**config.mk**
```make
export PLATFORM = asap7
export DESIGN_NAME = serial_word_tx
export DESIGN_NICKNAME = d
export VERILOG_FILES = /design/src/rtl/serial_pkg.sv /design/src/rtl/serial_word_tx.sv
export SDC_FILE = /design/constraint.sdc
export NUM_CORES = 1
export LEC_CHECK = 0
export ABC_CLOCK_PERIOD_IN_PS = 250
export BUFFER_PORTS_ARGS = -buffer_cell BUFx4_ASAP7_75t_R
export CAP_MARGIN = 20
export CORE_MARGIN = 1
export CORE_UTILIZATION = 55
export CORNER = BC
export CTS_BUF_LIST = BUFx8_ASAP7_75t_R BUFx16f_ASAP7_75t_R
export DETAILED_ROUTE_END_ITERATION = 12
export PLACE_DENSITY = 0.8
export SETUP_SLACK_MARGIN = 20.0
export SLEW_MARGIN = 20
export SYNTH_ARGS = -nofsm -noshare
export SYNTH_HDL_FRONTEND = slang
export SYNTH_SLANG_ARGS = --single-unit
```
**constraint.sdc**
```tcl
# times in ps, capacitances in fF
create_clock -name clk -period 250 [get_ports clk]
set_input_delay 50 -clock clk [delete_from_list [all_inputs] [get_ports clk]]
set_output_delay 50 -clock clk [all_outputs]
set_load 3 [all_outputs]
```
**src/rtl/serial_pkg.sv**
```systemverilog
// rtl/serial_pkg.sv - shared state encodings and limits for the serial word link
package serial_pkg;

  localparam int ST_W      = 2;
  localparam int MAX_WIDTH = 32;

  localparam logic [ST_W-1:0] ST_IDLE = 2'b00;
  localparam logic [ST_W-1:0] ST_SEND = 2'b01;
  localparam logic [ST_W-1:0] ST_DONE = 2'b10;

endpackage

```
**src/rtl/serial_word_tx.sv**
```systemverilog
// rtl/serial_word_tx.sv - parallel-in, MSB-first serial-out word transmitter
// Optional even-parity trailer bit: SERIAL_WORD_TX_PARITY_EN
module serial_word_tx
  import serial_pkg::*;
#(
  parameter int WIDTH = 8
) (
  input  logic             clk,
  input  logic             reset,
  input  logic             in_valid,
  input  logic [WIDTH-1:0] in_data,
  output logic             in_ready,
  input  logic             tx_ready,
  output logic             tx_valid,
  output logic             tx_bit,
  output logic             tx_last,
  output logic             done
);

`ifdef SERIAL_WORD_TX_PARITY_EN
  localparam int SW = WIDTH + 1;
`else
  localparam int SW = WIDTH;
`endif
  localparam int CW = $clog2(WIDTH + 1);
  localparam logic [CW-1:0] CNT_LOAD = CW'(SW - 1);

  logic [ST_W-1:0] state_q, state_d;
  logic [SW-1:0]   shift_q, shift_d;
  logic [CW-1:0]   cnt_q, cnt_d;
  logic            in_ready_q, in_ready_d;
  logic            tx_valid_q, tx_valid_d;
  logic            tx_bit_q, tx_bit_d;
  logic            tx_last_q, tx_last_d;
  logic            done_q, done_d;
  logic [SW-1:0]   load_val;

`ifdef SERIAL_WORD_TX_PARITY_EN
  assign load_val = {in_data, ^in_data};
`else
  assign load_val = in_data;
`endif

  always_comb begin
    state_d = state_q;
    shift_d = shift_q;
    cnt_d   = cnt_q;
    done_d  = 1'b0;
    case (state_q)
      ST_IDLE: begin
        if (in_valid && in_ready_q) begin
          state_d = ST_SEND;
          shift_d = load_val;
          cnt_d   = CNT_LOAD;
        end
      end
      ST_SEND: begin
        if (tx_valid_q && tx_ready) begin
          shift_d = shift_q << 1;
          if (cnt_q == '0) begin
            state_d = ST_DONE;
            done_d  = 1'b1;
          end else begin
            cnt_d = cnt_q - 1'b1;
          end
        end
      end
      ST_DONE: state_d = ST_IDLE;
      default: begin
        // Illegal code recovers to IDLE with every output at its reset value.
        state_d = ST_IDLE;
        shift_d = '0;
        cnt_d   = '0;
      end
    endcase
    in_ready_d = (state_d == ST_IDLE) && ((state_q == ST_IDLE) || (state_q == ST_DONE));
    tx_valid_d = (state_d == ST_SEND);
    tx_bit_d   = tx_valid_d && shift_d[SW-1];
    tx_last_d  = tx_valid_d && (cnt_d == '0);
  end

  always_ff @(posedge clk or posedge reset) begin
    if (reset) begin
      state_q    <= ST_IDLE;
      shift_q    <= '0;
      cnt_q      <= '0;
      in_ready_q <= 1'b0;
      tx_valid_q <= 1'b0;
      tx_bit_q   <= 1'b0;
      tx_last_q  <= 1'b0;
      done_q     <= 1'b0;
    end else begin
      state_q    <= state_d;
      shift_q    <= shift_d;
      cnt_q      <= cnt_d;
      in_ready_q <= in_ready_d;
      tx_valid_q <= tx_valid_d;
      tx_bit_q   <= tx_bit_d;
      tx_last_q  <= tx_last_d;
      done_q     <= done_d;
    end
  end

  assign in_ready = in_ready_q;
  assign tx_valid = tx_valid_q;
  assign tx_bit   = tx_bit_q;
  assign tx_last  = tx_last_q;
  assign done     = done_q;

endmodule

```
* Word-level counts from Yosys, hierarchy flattened *
Cells that the tools add are included.

cells by class
  add/subtract/negate cells = 1
  reduce and logical (&&, ||, !) cells = 11
  mux-type cells = 14
  bitwise gates (word level) = 1
  equality and inequality tests = 5

operators with widths
  kind                                                  count
  one-hot mux 8 bit (3 select lines)                    1
  two-way mux 8 bit                                     2
  two-way mux 4 bit                                     3
  one-hot mux 4 bit (3 select lines)                    1
  zero test 4 bit                                       2
  two-way mux 2 bit                                     3
  logical AND 1 bit                                     5
  equality test 2 x 1 -> 1 bit (second input constant)  2
  zero test 2 bit                                       2
  != test 2 bit (second input constant)                 2
  one-hot mux 2 bit (2 select lines)                    1
  subtractor 4 x 1 -> 4 bit (second input constant)     1
  two-way mux 1 bit                                     3
  AND reduction 3 bit                                   1
  equality test 2 bit (second input constant)           1
  logical OR 1 bit                                      1
  inverter 1 bit                                        1

storage, ports and cells
  word-level logic and storage cells = 41
  bits in registers = 19
  output and inout bits = 5

* Logic depth before layout (Yosys ltp) *
Gate-level depths: netlist (run 1).

  word-level depth = 6
  mapped depth = 6
  gate-level depth less buffers = 4

* Least setup slack after synthesis (run 1) *
OpenSTA, ideal clock, no wires.

  kind = register -> register
  from = reg cnt_q[0]
  to = reg tx_last_q, in the netlist tx_last
  arrival time = 136.4 ps
  period minus slack after synthesis = 151.3 ps
  path buffers = 0
  stages on the path, launching flop included = 5
  library setup time = 14.9 ps
  slack = 98.7 ps
  cells stage by stage = DFFASRHQNx1 > AND3x1 > AND3x1 > XNOR2x1 > AND4x2

on the way
  word-level cells in the longest chain between the ends = 6
  elaborated cells on any way between the ends = 12
  those cells by class = add/sub (1); eq/ne (1); mux (7); reduce/logical (3)

ends and longest elaborated chain
  item                                                                                             line                                        source
  start, declared                                                                                  serial_word_tx.sv:30                        logic [CW-1:0] cnt_q, cnt_d;
  start signal, assigned                                                                           serial_word_tx.sv:95                        cnt_q <= cnt_d;
  subtractor 4 x 1 -> 4 bit / zero test 4 bit (equally long branches)                              serial_word_tx.sv:64, serial_word_tx.sv:60
  two-way mux 4 bit / two-way mux 2 bit (equally long branches)                                    serial_word_tx.sv:60                        if (cnt_q == '0) begin
  two-way mux 4 bit / two-way mux 2 bit (equally long branches)                                    serial_word_tx.sv:58                        if (tx_valid_q && tx_ready) begin
  one-hot mux 4 bit (3 select lines) / one-hot mux 2 bit (2 select lines) (equally long branches)  serial_word_tx.sv:49                        case (state_q)
  zero test 4 bit / equality test 2 x 1 -> 1 bit (equally long branches)                           serial_word_tx.sv:79, serial_word_tx.sv:77
  logical AND 1 bit *                                                                              serial_word_tx.sv:79                        tx_last_d = tx_valid_d && (cnt_d == '0);
  net tx_last_d                                                                                    serial_word_tx.sv:34                        logic tx_last_q, tx_last_d;
  end signal, assigned                                                                             serial_word_tx.sv:99                        tx_last_q <= tx_last_d;
  end, declared                                                                                    serial_word_tx.sv:34

Mark *: on every way through the listed nets, which the timed path passes. The rest lies on a longest branch.
A chain may end at the register's enable or synchronous reset.

* Worst setup path after layout (run 1) *
  from = reg tx_valid_q, in the netlist tx_valid
  to = out tx_valid

RTL lines
  item                    line                  source
  start, declared         serial_word_tx.sv:32  logic tx_valid_q, tx_valid_d;
  start signal, assigned  serial_word_tx.sv:97  tx_valid_q <= tx_valid_d;
  end, declared           serial_word_tx.sv:14  output logic tx_valid,

No word-level cell between the ends.

==> results.md, run 1 <==
Yosys:
- Of the total synthesized cell area, the portion taken by full adders, half adders and majority gates is 0.
- Averaged over all synthesized cells, the footprint is 0.1441 um^2.
- The compound-cell area share of the yosys netlist is 0.2725.
- For this run, the number of Yosys warnings is 1.
- The cell area after synthesis is 14.55 um^2.
- The post-synthesis sequential element count is 17.
- After synthesis, the largest family of logic cells by area is compound AO/OA/AOI/OAI gates.
- Of the total synthesized cell area, the portion taken by AND, OR, NAND and NOR gates is 0.1453.
- Of the synthesized area, sequential elements account for 0.4429.
- Of the total synthesized cell area, the portion taken by XOR and XNOR cells is 0.02305.
- The number of distinct library cells after synthesis is 27.
- The number of instances in the synthesized netlist is 101.

Floorplan:
- 17 I/O pins were placed.
- The total die area is 51.02 um^2.
- The placeable core region is 24.67 um^2.
- The effective utilization at floorplan is 0.5898.
- After floorplanning, the core was divided into 18 placement rows.
- The height of the die is 7.143 um.
- The floorplan step set the die width to 7.143 um.

Cells and area:
- The final cell utilization of the core is 0.7210.
- The proportion of layout cells with a drive suffix above 1 is 0.3511.
- The number of nets in the final layout is 144.
- The layout-stage area growth over the synthesis result is 22.24%.
- The number of cells in the finished layout apart from fillers is 167.
- The number of filler instances in the final layout is 122.
- The sequential cell area in the final layout is 6.444 um^2.
- The number of antenna diodes in the final layout is 0.
- The multi-input combinational cell area is 6.415 um^2.

Routing:
- For this run, design rule violations remaining after detail routing come to 0.
- The pre-antenna-repair detailed-routing pass consisted of 2 iterations.
- After detailed routing, the average wire length per cell comes to 1.419 um.
- The detailed-route vias per instance is 5.778.
- The vias after detailed routing is 965.
- In this run the remaining antenna-violating nets after routing total 0.
- The total length of routed wires is 237 um.
- For this block, the initial DRC count from the detailed router was 16.

Timing:
- The post-route minimum period is 193.5 ps.
- For the pin with the worst max-slew slack, the measured transition is 99.63 ps.
- The total setup violations reported at the end of the flow is 0.
- Of the available clock period, the critical path in the final layout requires 0.7740.
- After routing, the total negative slack on setup checks comes to 0 ps.
- The final max-slew violation count is 0.
- Timing would allow up to 5.168 GHz.
- On the final layout, the worst hold slack is 35.21 ps.
- Measured against its own limit, the worst slew margin works out to 0.6887.
- The hold violation total from the final report is 0.
- The worst clock skew is 1.330 ps.
- Setup repair after global routing left no endpoint under its margin.

Power and ir drop:
- In this run the static leakage power is 8.762 nW.
- The final total power is 0.6101 mW.
- Dividing total power by cell area gives a power density of 34,300 nW/um^2.
- The worst IR drop on VDD is 12.79 mV.

Clock network:
- The clock transition at the registers of the reported paths is 11 ps.
- CTS built an H-tree with a depth of 1.
- The number of instances resized during post-cts repair is 0.
- CTS saw 17 sinks.
- TritonCTS built the clock tree.
- The longest clock path from root to sink contains 2 buffers.
- The buffer count from post-CTS setup fixing is 0.
- The clock root buffer master is BUFx8_ASAP7_75t_R.
- The clock latency at the later pin of the worst-skew pair is 33 ps.
- The total clock buffers created by CTS is 3.
- In this run, post-CTS hold repair placed 0 buffers.

Critical path:
- The startpoint of the worst-slack reg-to-reg timing path is tx_valid.
- In this run the critical register-to-register path is captured at tx_bit.
- The data arrival time of the critical path is 144 ps.
- The number of cells on the worst reg-to-reg path is 3.
- The worst setup path is of the reg2out kind.
- The required time at the endpoint of the critical path is 200 ps.
- Of all nets on the critical path, the largest fanout is 9.
- The worst setup path is captured at an output port.
- The worst register-to-register path has a setup slack of 65 ps.
- The worst setup path is launched from a flop.

Placement:
- The estimated wirelength of the detail-placed design is 185.4 um.
- The number of placed instances with taps included is 163.
- Input and output buffers added on the ports amount to 16.
- The global placement routability congestion is 0.4921.

Run status:
- The run finished with clean final reports.

Hold path:
- The capture endpoint of the worst hold path is shift_q[0].
- The hold-critical path depth is 2.
- The class of the most critical hold timing path is in2reg.
- The worst hold path begins at in_data[0].

Global route:
- Across every metal layer, demand over resource in global routing totals 0.06369.
- The global-route congestion overflow total is 0.
- The pin count of the biggest net entering global routing is 18.
- The number of global-route vias before repair came to 952.
- The wire length of the first global-routing pass is 404 um.

Flow run:
- The number of maximum-capacitance violations is 0.
[power breakdown]
group | total [mW] | internal (mW) | switching [mW]
Sequential | 0.203 | 0.161 | 0.0416
Combinational | 0.319 | 0.156 | 0.162
Clock | 0.0885 | 0.0553 | 0.0333
[final cells by class]
type                       count  area share
sequential                    17      0.3623
inverter                      19     0.05246
clock inverter                 1    0.002459
timing repair buffer          16     0.09180
clock buffer                   3     0.02951
tap                           36     0.05902
multi-input combinational     58      0.3607
tie                           17     0.04180
[Yosys cell counts]
master | instances | share of area
INVx1_ASAP7_75t_R | 18 | 0.054
DFFASRHQNx1_ASAP7_75t_R | 17 | 0.44
OA21x2_ASAP7_75t_R | 13 | 0.091
AOI21x1_ASAP7_75t_R | 7 | 0.056
AOI22x1_ASAP7_75t_R | 6 | 0.060
AND3x1_ASAP7_75t_R | 5 | 0.030
AND4x2_ASAP7_75t_R | 4 | 0.032
AO21x1_ASAP7_75t_R | 4 | 0.024
BUFx6f_ASAP7_75t_R | 3 | 0.030
NOR2x1_ASAP7_75t_R | 3 | 0.018
OR2x2_ASAP7_75t_R | 3 | 0.018
AND2x2_ASAP7_75t_R | 2 | 0.012
NAND2x1_ASAP7_75t_R | 2 | 0.012
AND4x1_ASAP7_75t_R | 1 | 0.0070
AO32x1_ASAP7_75t_R | 1 | 0.0080
BUFx2_ASAP7_75t_R | 1 | 0.0050
BUFx3_ASAP7_75t_R | 1 | 0.0060
BUFx4f_ASAP7_75t_R | 1 | 0.0080
INVx8_ASAP7_75t_R | 1 | 0.010
NOR2x2_ASAP7_75t_R | 1 | 0.010
OA22x2_ASAP7_75t_R | 1 | 0.010
OA31x2_ASAP7_75t_R | 1 | 0.015
OAI21x1_ASAP7_75t_R | 1 | 0.0080
OR3x1_ASAP7_75t_R | 1 | 0.0060
TIEHIx1_ASAP7_75t_R | 1 | 0.0030
XNOR2x1_ASAP7_75t_R | 1 | 0.012
XNOR2x2_ASAP7_75t_R | 1 | 0.011
[cell families (layout without fill, tap and decap cells)]
family	after synthesis	count (layout)
buffers and inverters	25	39
DFF	17	17
other	1	17
AOI/OAI and AO/OA	34	34
and+or+nand+nor	22	22
xor gates and xnor gates	2	2
[worst max-delay path by stage]
stage          startpoint        to  cells after the start  slack, ps
2_1_floorplan    cnt_q[0]   tx_last                      4         99
3_3_place_gp     tx_valid    tx_bit                      3         68
3_5_place_dp     tx_valid    tx_bit                      3         66
4_1_cts          tx_valid  tx_valid                      2         57
5_1_grt          tx_valid  tx_valid                      2         53
6_report         tx_valid  tx_valid                      2         56
[per-stage QoR]
step,cell area [um^2],setup slack [ps]
2_1_floorplan,15.25,98.70
3_3_place_gp,17.22,68.32
3_5_place_dp,17.22,65.97
4_1_cts,17.79,56.95
5_1_grt,17.79,53.41
6_report,17.79,56.50
[flip-flops by register name, indices dropped and copies added, names as in the netlist]
| name | flops |
|---|---|
| tx_bit | 1 |
| tx_valid | 1 |
| in_ready | 1 |
| done | 1 |
| cnt_q | 4 |
| tx_last | 1 |
| shift_q | 8 |
[per-layer routing]
metal	global-route usage	wire [um]	up-vias
M7	0	0	-
M6	0	0	0
M5	0.02451	12	0
M4	0.02564	23	13
M3	0.1252	109	50
M2	0.1384	91	525
M1	-	-	377
[placed cells by master, fill, tap and decap left out]
cell and instances:
NAND2x1_ASAP7_75t_R 2, NOR2x1_ASAP7_75t_R 3, BUFx8_ASAP7_75t_R 3, XNOR2x1_ASAP7_75t_R 1, AND2x2_ASAP7_75t_R 2, XNOR2x2_ASAP7_75t_R 1
OAI21x1_ASAP7_75t_R 1, OR3x1_ASAP7_75t_R 1, AND4x2_ASAP7_75t_R 4, AND3x1_ASAP7_75t_R 5, OA31x2_ASAP7_75t_R 1, AOI21x1_ASAP7_75t_R 7
OR2x2_ASAP7_75t_R 3, INVx8_ASAP7_75t_R 1, AO32x1_ASAP7_75t_R 1, AND4x1_ASAP7_75t_R 1, AO21x1_ASAP7_75t_R 4, TIEHIx1_ASAP7_75t_R 17
OA22x2_ASAP7_75t_R 1, OA21x2_ASAP7_75t_R 13, BUFx4_ASAP7_75t_R 16, NOR2x2_ASAP7_75t_R 1, AOI22x1_ASAP7_75t_R 6, INVx1_ASAP7_75t_R 19
DFFASRHQNx1_ASAP7_75t_R 17
[critical path: stages (launching register included)]
cell	delay (ps)
DFFASRHQNx1_ASAP7_75t_R	71
INVx8_ASAP7_75t_R	15
BUFx4_ASAP7_75t_R	22
Power figures use the tool's default switching activity.
==> inputs of run 2 (changes only) <==
- ABC_AREA: default -> 1
- ABC_CLOCK_PERIOD_IN_PS: 250 -> 180
- clock period: 250 -> 180 ps (I/O delays scaled with it)
==> run 2 against run 1 <==
Effect of this change: sequential cell count unchanged; via count fell by 3.9%; setup slack lost 37 ps; critical path type is now reg2reg; cell count up 8.4%; clock power up 42%; count of clock-buffer cells in the layout unchanged; sequential power is 22% higher; largest cell class is now multi-input combinational cells; register-to-register slack worse by 45 ps; highest routed layer unchanged; worst hold slack lost 14 ps; non-clock buffer count increased by 11; wire length fell by 5.1%; combinational power grew 80%.
==> results.md, run 2 <==
Run status:
- The flow ran to the end, and the final reports show no timing, DRC or antenna violations.

Critical path:
- The maximum fanout encountered on the critical timing path came to 5 (-4).
- The required time at the endpoint of the critical path was 201 ps (about the same).
- The type of the worst setup path is reg2reg.
- The depth of the worst register-to-register path is 6 (+3).
- The category of the worst setup path capture point is a flop.
- The data arrival time of the critical path is 181 ps (+38 ps).
- The sort of element at the start of the critical path is a flop.

Timing:
- Derived from the worst setup path, the maximum achievable clock frequency is 6.236 GHz.
- The sum of negative setup slack is 0 ps (unchanged).
- The slew at the pin closest to its max-slew limit is 100.2 ps (+0.5676 ps).
- The hold violation total from the final report is 0 (unchanged).
- The final max-slew violation count was 0 (unchanged).
- Setup repair after global routing could not meet its margin everywhere.
- The worst clock skew is 1.681 ps (+0.3509 ps).
- The worst path needs 160.4 ps of the cycle, external delays included.
- The part of the cycle the worst path needs is 0.8909.
- The least setup slack across all paths after layout is 19.63 ps (-36.86 ps).
- The headroom to the max-slew limit came to 0.6869 (-0.001773).
- The total setup violations reported at the end of the flow came to 0 (unchanged).

Yosys:
- The fraction of the mapped netlist area in adder cells is 0 (unchanged).
- The largest family of logic cells by synthesized area is simple AND/OR/NAND/NOR gates.
- The cell with the most instances after synthesis is INVx1_ASAP7_75t_R.
- The cell area after synthesis was 14.27 um^2 (-1.9%).
- The average cell area after synthesis is 0.1442 um^2 (about the same).
- The share of the synthesized area in the top cell type came to 0.4515 (+0.008595).
- By count the netlist is led by 21 x INVx1_ASAP7_75t_R, 17 x DFFASRHQNx1_ASAP7_75t_R, 8 x NAND2x1_ASAP7_75t_R, 8 x NOR2x1_ASAP7_75t_R, 5 x AOI21x1_ASAP7_75t_R.
- By area the synthesized netlist is led by DFFASRHQNx1_ASAP7_75t_R 45%, INVx1_ASAP7_75t_R 6.4%, NAND2x1_ASAP7_75t_R 4.9%, NOR2x1_ASAP7_75t_R 4.9%, AOI22x1_ASAP7_75t_R 4.1%.
- The fraction of the yosys area taken by sequential cells is 0.4515 (+0.008595).
- The cell taking the most area after synthesis is DFFASRHQNx1_ASAP7_75t_R.
- The post-synthesis share of cell area spent on xor and xnor gates is 0.02247 (-0.0005742).
- The compound-cell area share of the yosys netlist is 0.1879 (-0.08460).
- The post-synthesis sequential element count is 17 (unchanged).
- The number of distinct library cells after synthesis is 24 (-11%).
- The async set or reset register ratio after synthesis was 1.000 (unchanged).
- The simple-gate share of the synthesized area was 0.2431 (+0.09781).
- The prevailing post-synth register cell is DFFASRHQNx1_ASAP7_75t_R.
- The Yosys warning count was 1 (unchanged).
- The number of instances in the synthesized netlist came to 99 (-2.0%).

Hold path:
- The class of the most critical hold timing path is in2reg.
- The hold-critical path depth is 2 (unchanged).

Placement:
- The worst setup slack before clock tree synthesis is 5.662 ps (-60.31 ps).
- The estimated wirelength of the detail-placed design came to 175.8 um (-5.2%).
- The number of port buffers is 16 (unchanged).
- The global placement routability congestion is 0.4897 (-0.49%).

Cells and area:
- The number of filler instances in the final layout came to 131 (+7.4%).
- The register name with the most flops is shift_q.
- The number of diodes added for antenna fixing is 0 (unchanged).
- Compared with the post-synthesis result, the final layout area differs by 34.83%.
- The sequential cell area in the final layout is 6.444 um^2 (unchanged).
- In the layout the commonest cells are 20 x INVx1_ASAP7_75t_R, 17 x DFFASRHQNx1_ASAP7_75t_R, 17 x TIEHIx1_ASAP7_75t_R.
- The number of flip-flops in the largest register is 8 (unchanged).
- The multi-input combinational cell area is 6.678 um^2 (+4.1%).
- Leaving out fill and tap cells, the most frequent cell in the layout is INVx1_ASAP7_75t_R.
- The proportion of layout cells with a drive suffix above 1 was 0.3724 (+0.02127).
- The number of nets in the final layout is 158 (+9.7%).
- The largest registers in the layout are shift_q: 8 flops, cnt_q: 4 flops.

Power and ir drop:
- The proportion of power drawn by combinational gates is 0.606 (+0.084).
- The leakage power total is 9.646 nW (+10%).
- The share of total power consumed by net switching is 0.4250 (+0.03603).
- The areal power density over the cells came to 49,270 nW/um^2 (+44%).
- The reported net switching power is 0.4030 mW (+70%).
- The proportion of power drawn by the clock network is 0.133 (-0.012).
- The sequential share of power was 0.261 (-0.072).
- The worst IR drop on VDD is 22.73 mV (+78%).
- The final total power is 0.9481 mW (+55%).
- The internal power summed over all cells was 0.5452 mW (+46%).

Routing:
- The routed length per placed instance is 1.243 um (-12%).
- The number of nets with antenna violations after routing was 0 (unchanged).
- The detailed-route vias per instance was 5.122 (-11%).
- The detailed-route DRC error count came to 0 (unchanged).
- The M4 layer wire length in the routed design is 12 um (-48%).
- The M2 layer wirelength in the final routing came to 86 um (-5.5%).
- The detailed-routed wire length on M3 is 118 um (+8.3%).
- The number of optimization iterations in the first detailed-route pass is 2 (unchanged).
- The total length of routed wires is 225 um (-5.1%).
- The number of DRC markers after the initial detailed-route iteration is 25 (+9).
- The vias after detailed routing was 927 (-3.9%).

Floorplan:
- The total die area is 50.32 um^2 (-1.4%).
- The placeable core region came to 24.41 um^2 (-1.1%).
- The number of rows created at floorplan is 18 (unchanged).
- The height of the die is 7.094 um (-0.69%).
- The die boundary width is 7.094 um (-0.69%).
- The number of top-level pins is 17 (unchanged).
- The effective utilization at floorplan came to 0.5848 (-0.005017).

Clock network:
- The clock tree buffer depth was 2 (unchanged).
- The tree is rooted in a BUFx8_ASAP7_75t_R.
- The count of hold-fix buffers inserted at cts is 0 (unchanged).
- TritonCTS built the clock tree.
- The clock transition at the registers of the reported paths was 11 ps (about the same).
- The clock latency at the later pin of the worst-skew pair is 34 ps (about the same).
- The total clock buffers created by CTS is 3 (unchanged).
- The TritonCTS sink count came to 17 (unchanged).
- The count of H-tree levels built during CTS is 1 (unchanged).

Global route:
- The pin count of the biggest net entering global routing is 18 (unchanged).
- The global-route congestion overflow total is 0 (unchanged).
- The all-layer global routing usage is 0.06144 (-0.002255).
- The wire length of the first global-routing pass is 393 um (-2.7%).
- The number of global-route vias before repair came to 934 (-1.9%).

Flow run:
- The number of maximum-capacitance violations is 0 (unchanged).
-- run 2: worst paths after layout --
check                                 from          to  slack, ps
max in group asynchronous            reset  shift_q[0]        134
min in group asynchronous            reset  shift_q[2]         31
worst max register to register    tx_valid      tx_bit         20
worst min-delay path            in_data[0]  shift_q[0]         21
worst min register to register  shift_q[7]  shift_q[7]         39
worst max-delay path              tx_valid      tx_bit         20
-- run 2: final cells by class --
cell class,count,area share
flip-flops and latches,17,0.3348
multi-input cells,57,0.3470
tie cells,17,0.03864
well taps,36,0.05455
repair buffers,27,0.1379
inverters,23,0.05682
clock buffers,3,0.02727
clock inverters,1,0.003030
-- run 2: power groups by stage --
stage	clock network, mW	logic [mW]	registers [mW]
after floorplan	0	0.425	0.263
after global placement	0	0.501	0.259
after detailed placement	0	0.507	0.261
after CTS	0.128	0.544	0.248
after global routing	0.133	0.599	0.251
final	0.126	0.574	0.247
-- run 2: cells by family (layout without fill, tap and decap cells) --
kind of cell,Yosys count,after routing
simple gates,32,33
buf+inv,25,54
compound gates,22,22
flops,17,17
xor+xnor,2,2
other cells,1,17
-- run 2: per-stage QoR --
| stage | instance area, um^2 | std cells | util | hold WS [ps] |
|---|---|---|---|---|
| after global placement | 17.86 | 170 | 0.7318 | 37.99 |
| after global routing | 19.25 | 181 | 0.7885 | 20.48 |
| after detailed placement | 17.86 | 170 | 0.7318 | 38.54 |
| after CTS | 18.85 | 177 | 0.7724 | 21.18 |
| after floorplan | 14.97 | 115 | - | 36.57 |
| final | 19.25 | 181 | 0.7885 | 21.43 |
-- run 2: critical path, cell delays in order, from the launching register on --
cell	delay (ps)
DFFASRHQNx1_ASAP7_75t_R	39
BUFx3_ASAP7_75t_R	19
BUFx3_ASAP7_75t_R	17
NOR2x2_ASAP7_75t_R	11
AOI21x1_ASAP7_75t_R	24
OR2x2_ASAP7_75t_R	23
AND2x4_ASAP7_75t_R	14
-- run 2: repair_timing --
item,in CTS,in global routing
pin swaps,3,3
gates cloned,1,0
setup endpoints to repair,13,9
gates resized for setup,4,2
hold endpoints to repair,0,0
setup buffers,2,4
-- run 2: metal layers --
metal / part of all wire / track usage
M2: 0.38 / 0.1332
M3: 0.52 / 0.1248
M4: 0.053 / 0.02003
M5: 0.031 / 0.02304
M6: 0 / 0
M7: 0 / 0
==> inputs of run 3 (changes only) <==
- ABC_CLOCK_PERIOD_IN_PS: 180 -> 130
- CORE_ASPECT_RATIO: default -> 0.8
- CORE_UTILIZATION: 55 -> 50
- PLACE_DENSITY: 0.8 -> 0.75
- clock period: 180 -> 130 ps (I/O delays scaled with it)
==> run 3 against run 2 <==
Effect of this change: the run now ends with setup timing unresolved; clock power is 36% higher; critical path depth is 2 higher; worst hold slack worse by 10 ps.
==> results.md, run 3 (synthesis gave the netlist of run 2 again) <==
Run status:
- The flow ran to the end, but the final reports show violations.
- The checks that failed: setup timing.

Cells and area:
- The number of diodes added for antenna fixing is 0 (unchanged).
- The proportion of layout cells with a drive suffix above 1 is 0.4194 (+0.04694).
- In the final layout, the registers with the most flip-flops are shift_q: 8 flops, cnt_q: 4 flops.
- The area of all placed cells without fillers is 20.41 um^2 (+6.1%).
- The layout-stage area growth over the synthesis result is 43.00%.
- In the layout the commonest cells are 20 x INVx1_ASAP7_75t_R, 17 x DFFASRHQNx1_ASAP7_75t_R, 17 x TIEHIx1_ASAP7_75t_R, 17 x BUFx3_ASAP7_75t_R, 11 x BUFx4_ASAP7_75t_R.
- The number of nets in the final layout was 168 (+6.3%).
- The most common cell after layout, fill and taps aside is INVx1_ASAP7_75t_R.
- The number of flip-flops in the largest register is 8 (unchanged).
- shift_q holds more flip-flops than any other register.

Placement:
- The instance area after placement is 18.74 um^2 (+4.9%).
- The global placement routability congestion is 0.4662 (-4.8%).
- The estimated wirelength of the detail-placed design came to 189.5 um (+7.8%).
- The worst setup slack before clock tree synthesis was -32.68 ps (-38.34 ps).
- The number of port buffers is 16 (unchanged).

Global route:
- The all-layer global routing usage is 0.06832 (+0.006879).
- The number of global-route vias before repair is 1,037 (+11%).
- The global-route congestion overflow total is 0 (unchanged).
- The pin count of the biggest net entering global routing is 18 (unchanged).
- The wire length of the first global-routing pass is 437 um (+11%).

Critical path:
- The sort of element at the start of the critical path is a flop.
- The stage delay of the slowest cell on the critical path is 42 ps (+4 ps).
- The category of the worst setup path capture point is a flop.
- By instance count, the cell type seen most on the critical path is NOR2x2_ASAP7_75t_R.
- The combined buffer and inverter count along the critical path is 2 (unchanged).
- The standard cell with the maximum stage delay on the critical path is DFFASRHQNx1_ASAP7_75t_R.
- The type of the worst setup path is reg2reg.
- The cell class contributing the biggest share of worst-path delay is simple AND/OR/NAND/NOR gates.
- Traced cell by cell, the critical path runs through BUFx6f -> NAND2x2 -> NOR2x2 -> NOR2x2 -> BUFx6f -> NOR2x2 -> NOR2x1 -> OR2x2.
- The maximum fanout encountered on the critical timing path came to 5 (unchanged).
- The required time at the endpoint of the critical path is 151 ps (-50 ps).
- The data arrival time of the critical path is 180 ps (about the same).

Timing:
- The sum of negative setup slack is -370.5 ps (-370.5 ps).
- The final max-slew violation count is 0 (unchanged).
- The maximum frequency from static timing analysis is 6.283 GHz (+0.76%).
- The hold violation total from the final report is 0 (unchanged).
- The worst clock skew came to 1.209 ps (-0.4712 ps).
- The slew at the pin closest to its max-slew limit is 104.4 ps (+4.219 ps).
- The post-route minimum period is 159.2 ps (-1.210 ps).
- The total setup violations reported at the end of the flow was 18 (+18).
- Setup repair after global routing could not meet its margin everywhere.
- The headroom to the max-slew limit is 0.6737 (-0.01318).
- The worst hold margin is 10.99 ps (-10.44 ps).
- The part of the cycle the worst path needs is 1.224 (+0.3334).
- The least setup slack across all paths after layout is -29.16 ps (-48.79 ps).

Routing:
- The detailed-routed wire length on M3 is 128 um (+8.5%).
- The M4 layer wire length in the routed design is 22 um (+83%).
- The detailed-route DRC error count is 0 (unchanged).
- The number of DRC markers after the initial detailed-route iteration is 13 (-48%).
- The M2 layer wirelength in the final routing is 94 um (+9.3%).
- The vias after detailed routing is 986 (+6.4%).
- The number of nets with antenna violations after routing came to 0 (unchanged).
- The number of optimization iterations in the first detailed-route pass came to 2 (unchanged).
- The routed length per placed instance was 1.349 um (+8.5%).
- The detailed-route vias per instance was 5.217 (+1.9%).
- The total length of routed wires is 255 um (+13%).

Clock network:
- CTS placed an instance of BUFx8_ASAP7_75t_R at the clock tree root.
- The clock transition at the registers of the reported paths is 11 ps (about the same).
- The count of H-tree levels built during CTS is 1 (unchanged).
- The total clock buffers created by CTS is 3 (unchanged).
- The clock tree from TritonCTS is built.
- The clock latency at the later pin of the worst-skew pair is 33 ps (about the same).
- The TritonCTS sink count is 17 (unchanged).
- The clock tree buffer depth is 2 (unchanged).

Floorplan:
- The die boundary width is 7.973 um (+12%).
- The placeable core region is 27.26 um^2 (+12%).
- The total die area came to 54.04 um^2 (+7.4%).
- The number of top-level pins is 17 (unchanged).
- The number of rows created at floorplan is 17 (-1).
- The height of the die was 6.778 um (-4.5%).
- The effective utilization at floorplan is 0.5235 (-0.06130).

Power and ir drop:
- The areal power density over the cells was 70,080 nW/um^2 (+42%).
- The worst IR drop on VDD was 16.02 mV (-30%).
- The leakage power total is 10.83 nW (+12%).

Flow run:
- The number of maximum-capacitance violations was 0 (unchanged).

Hold path:
- The min-delay analysis places its worst path in the category in2reg.
[run 3: cell types whose count changed in the layout (fill, tap and decap cells not counted)]
cell                delta
BUFx4_ASAP7_75t_R      -3
INVx5_ASAP7_75t_R      -1
INVx6_ASAP7_75t_R      +1
NOR2x2_ASAP7_75t_R     +1
NOR2x1_ASAP7_75t_R     -1
BUFx3_ASAP7_75t_R      +6
BUFx6f_ASAP7_75t_R     +4
BUFx4f_ASAP7_75t_R     +3
[run 3: worst paths after layout]
kind / start / endpoint / slack (ps) / depth (start not counted)
setup / recovery: tx_valid / shift_q[1] / -29 / 8
hold / removal: in_data[0] / shift_q[0] / 11 / 2
setup reg to reg: tx_valid / shift_q[1] / -29 / 8
hold reg to reg: shift_q[7] / shift_q[7] / 39 / 1
max in group asynchronous: reset / cnt_q[0] / 91 / 2
min in group asynchronous: reset / shift_q[3] / 22 / 2
[run 3: worst register-to-register path, stage delays in order, from the launching register on]
cell and delay [ps]:
DFFASRHQNx1_ASAP7_75t_R 42, BUFx6f_ASAP7_75t_R 18, NAND2x2_ASAP7_75t_R 11, NOR2x2_ASAP7_75t_R 13
NOR2x2_ASAP7_75t_R 13, BUFx6f_ASAP7_75t_R 15, NOR2x2_ASAP7_75t_R 11, NOR2x1_ASAP7_75t_R 9
OR2x2_ASAP7_75t_R 14
[run 3: per-stage QoR]
step | power (mW) | instances | utilization
2_1_floorplan | 0.9531 | 115 | -
3_3_place_gp | 1.131 | 178 | 0.6872
3_5_place_dp | 1.143 | 178 | 0.6872
4_1_cts | 1.423 | 188 | 0.7455
5_1_grt | 1.480 | 189 | 0.7487
6_report | 1.430 | 189 | 0.7487
[run 3: layout make-up]
class / count / area, um^2
Inverter: 23 / 1.123
Clock buffer: 3 / 0.5249
Tie cell: 17 / 0.7436
Clock inverter: 1 / 0.04374
Multi-Input combinational cell: 57 / 6.736
Sequential cell: 17 / 6.444
Tap cell: 34 / 0.9914
Timing Repair Buffer: 37 / 3.805
Fill cell: 139 / 6.853
[run 3: report_power, final]
| group | switching [mW] | internal (mW) |
|---|---|---|
| clock network | 0.0644 | 0.106 |
| registers | 0.0429 | 0.295 |
| logic | 0.486 | 0.436 |
[run 3: routing by layer]
layer | global-route usage | part of all wire | up-vias
M1 | - | - | 400
M2 | 0.1449 | 0.37 | 525
M3 | 0.1380 | 0.50 | 47
M4 | 0.02500 | 0.086 | 14
M5 | 0.02754 | 0.039 | 0
M6 | 0 | 0 | 0
M7 | 0 | 0 | -
[run 3: what timing repair did]
| action | 4_1_cts | 5_1_grt |
|---|---|---|
| pin swaps | 16 | 12 |
| cloned | 1 | 0 |
| setup endpoints to repair | 22 | 22 |
| gates resized for setup | 16 | 0 |
| hold buffers | 0 | 0 |
| setup buffers | 5 | 1 |
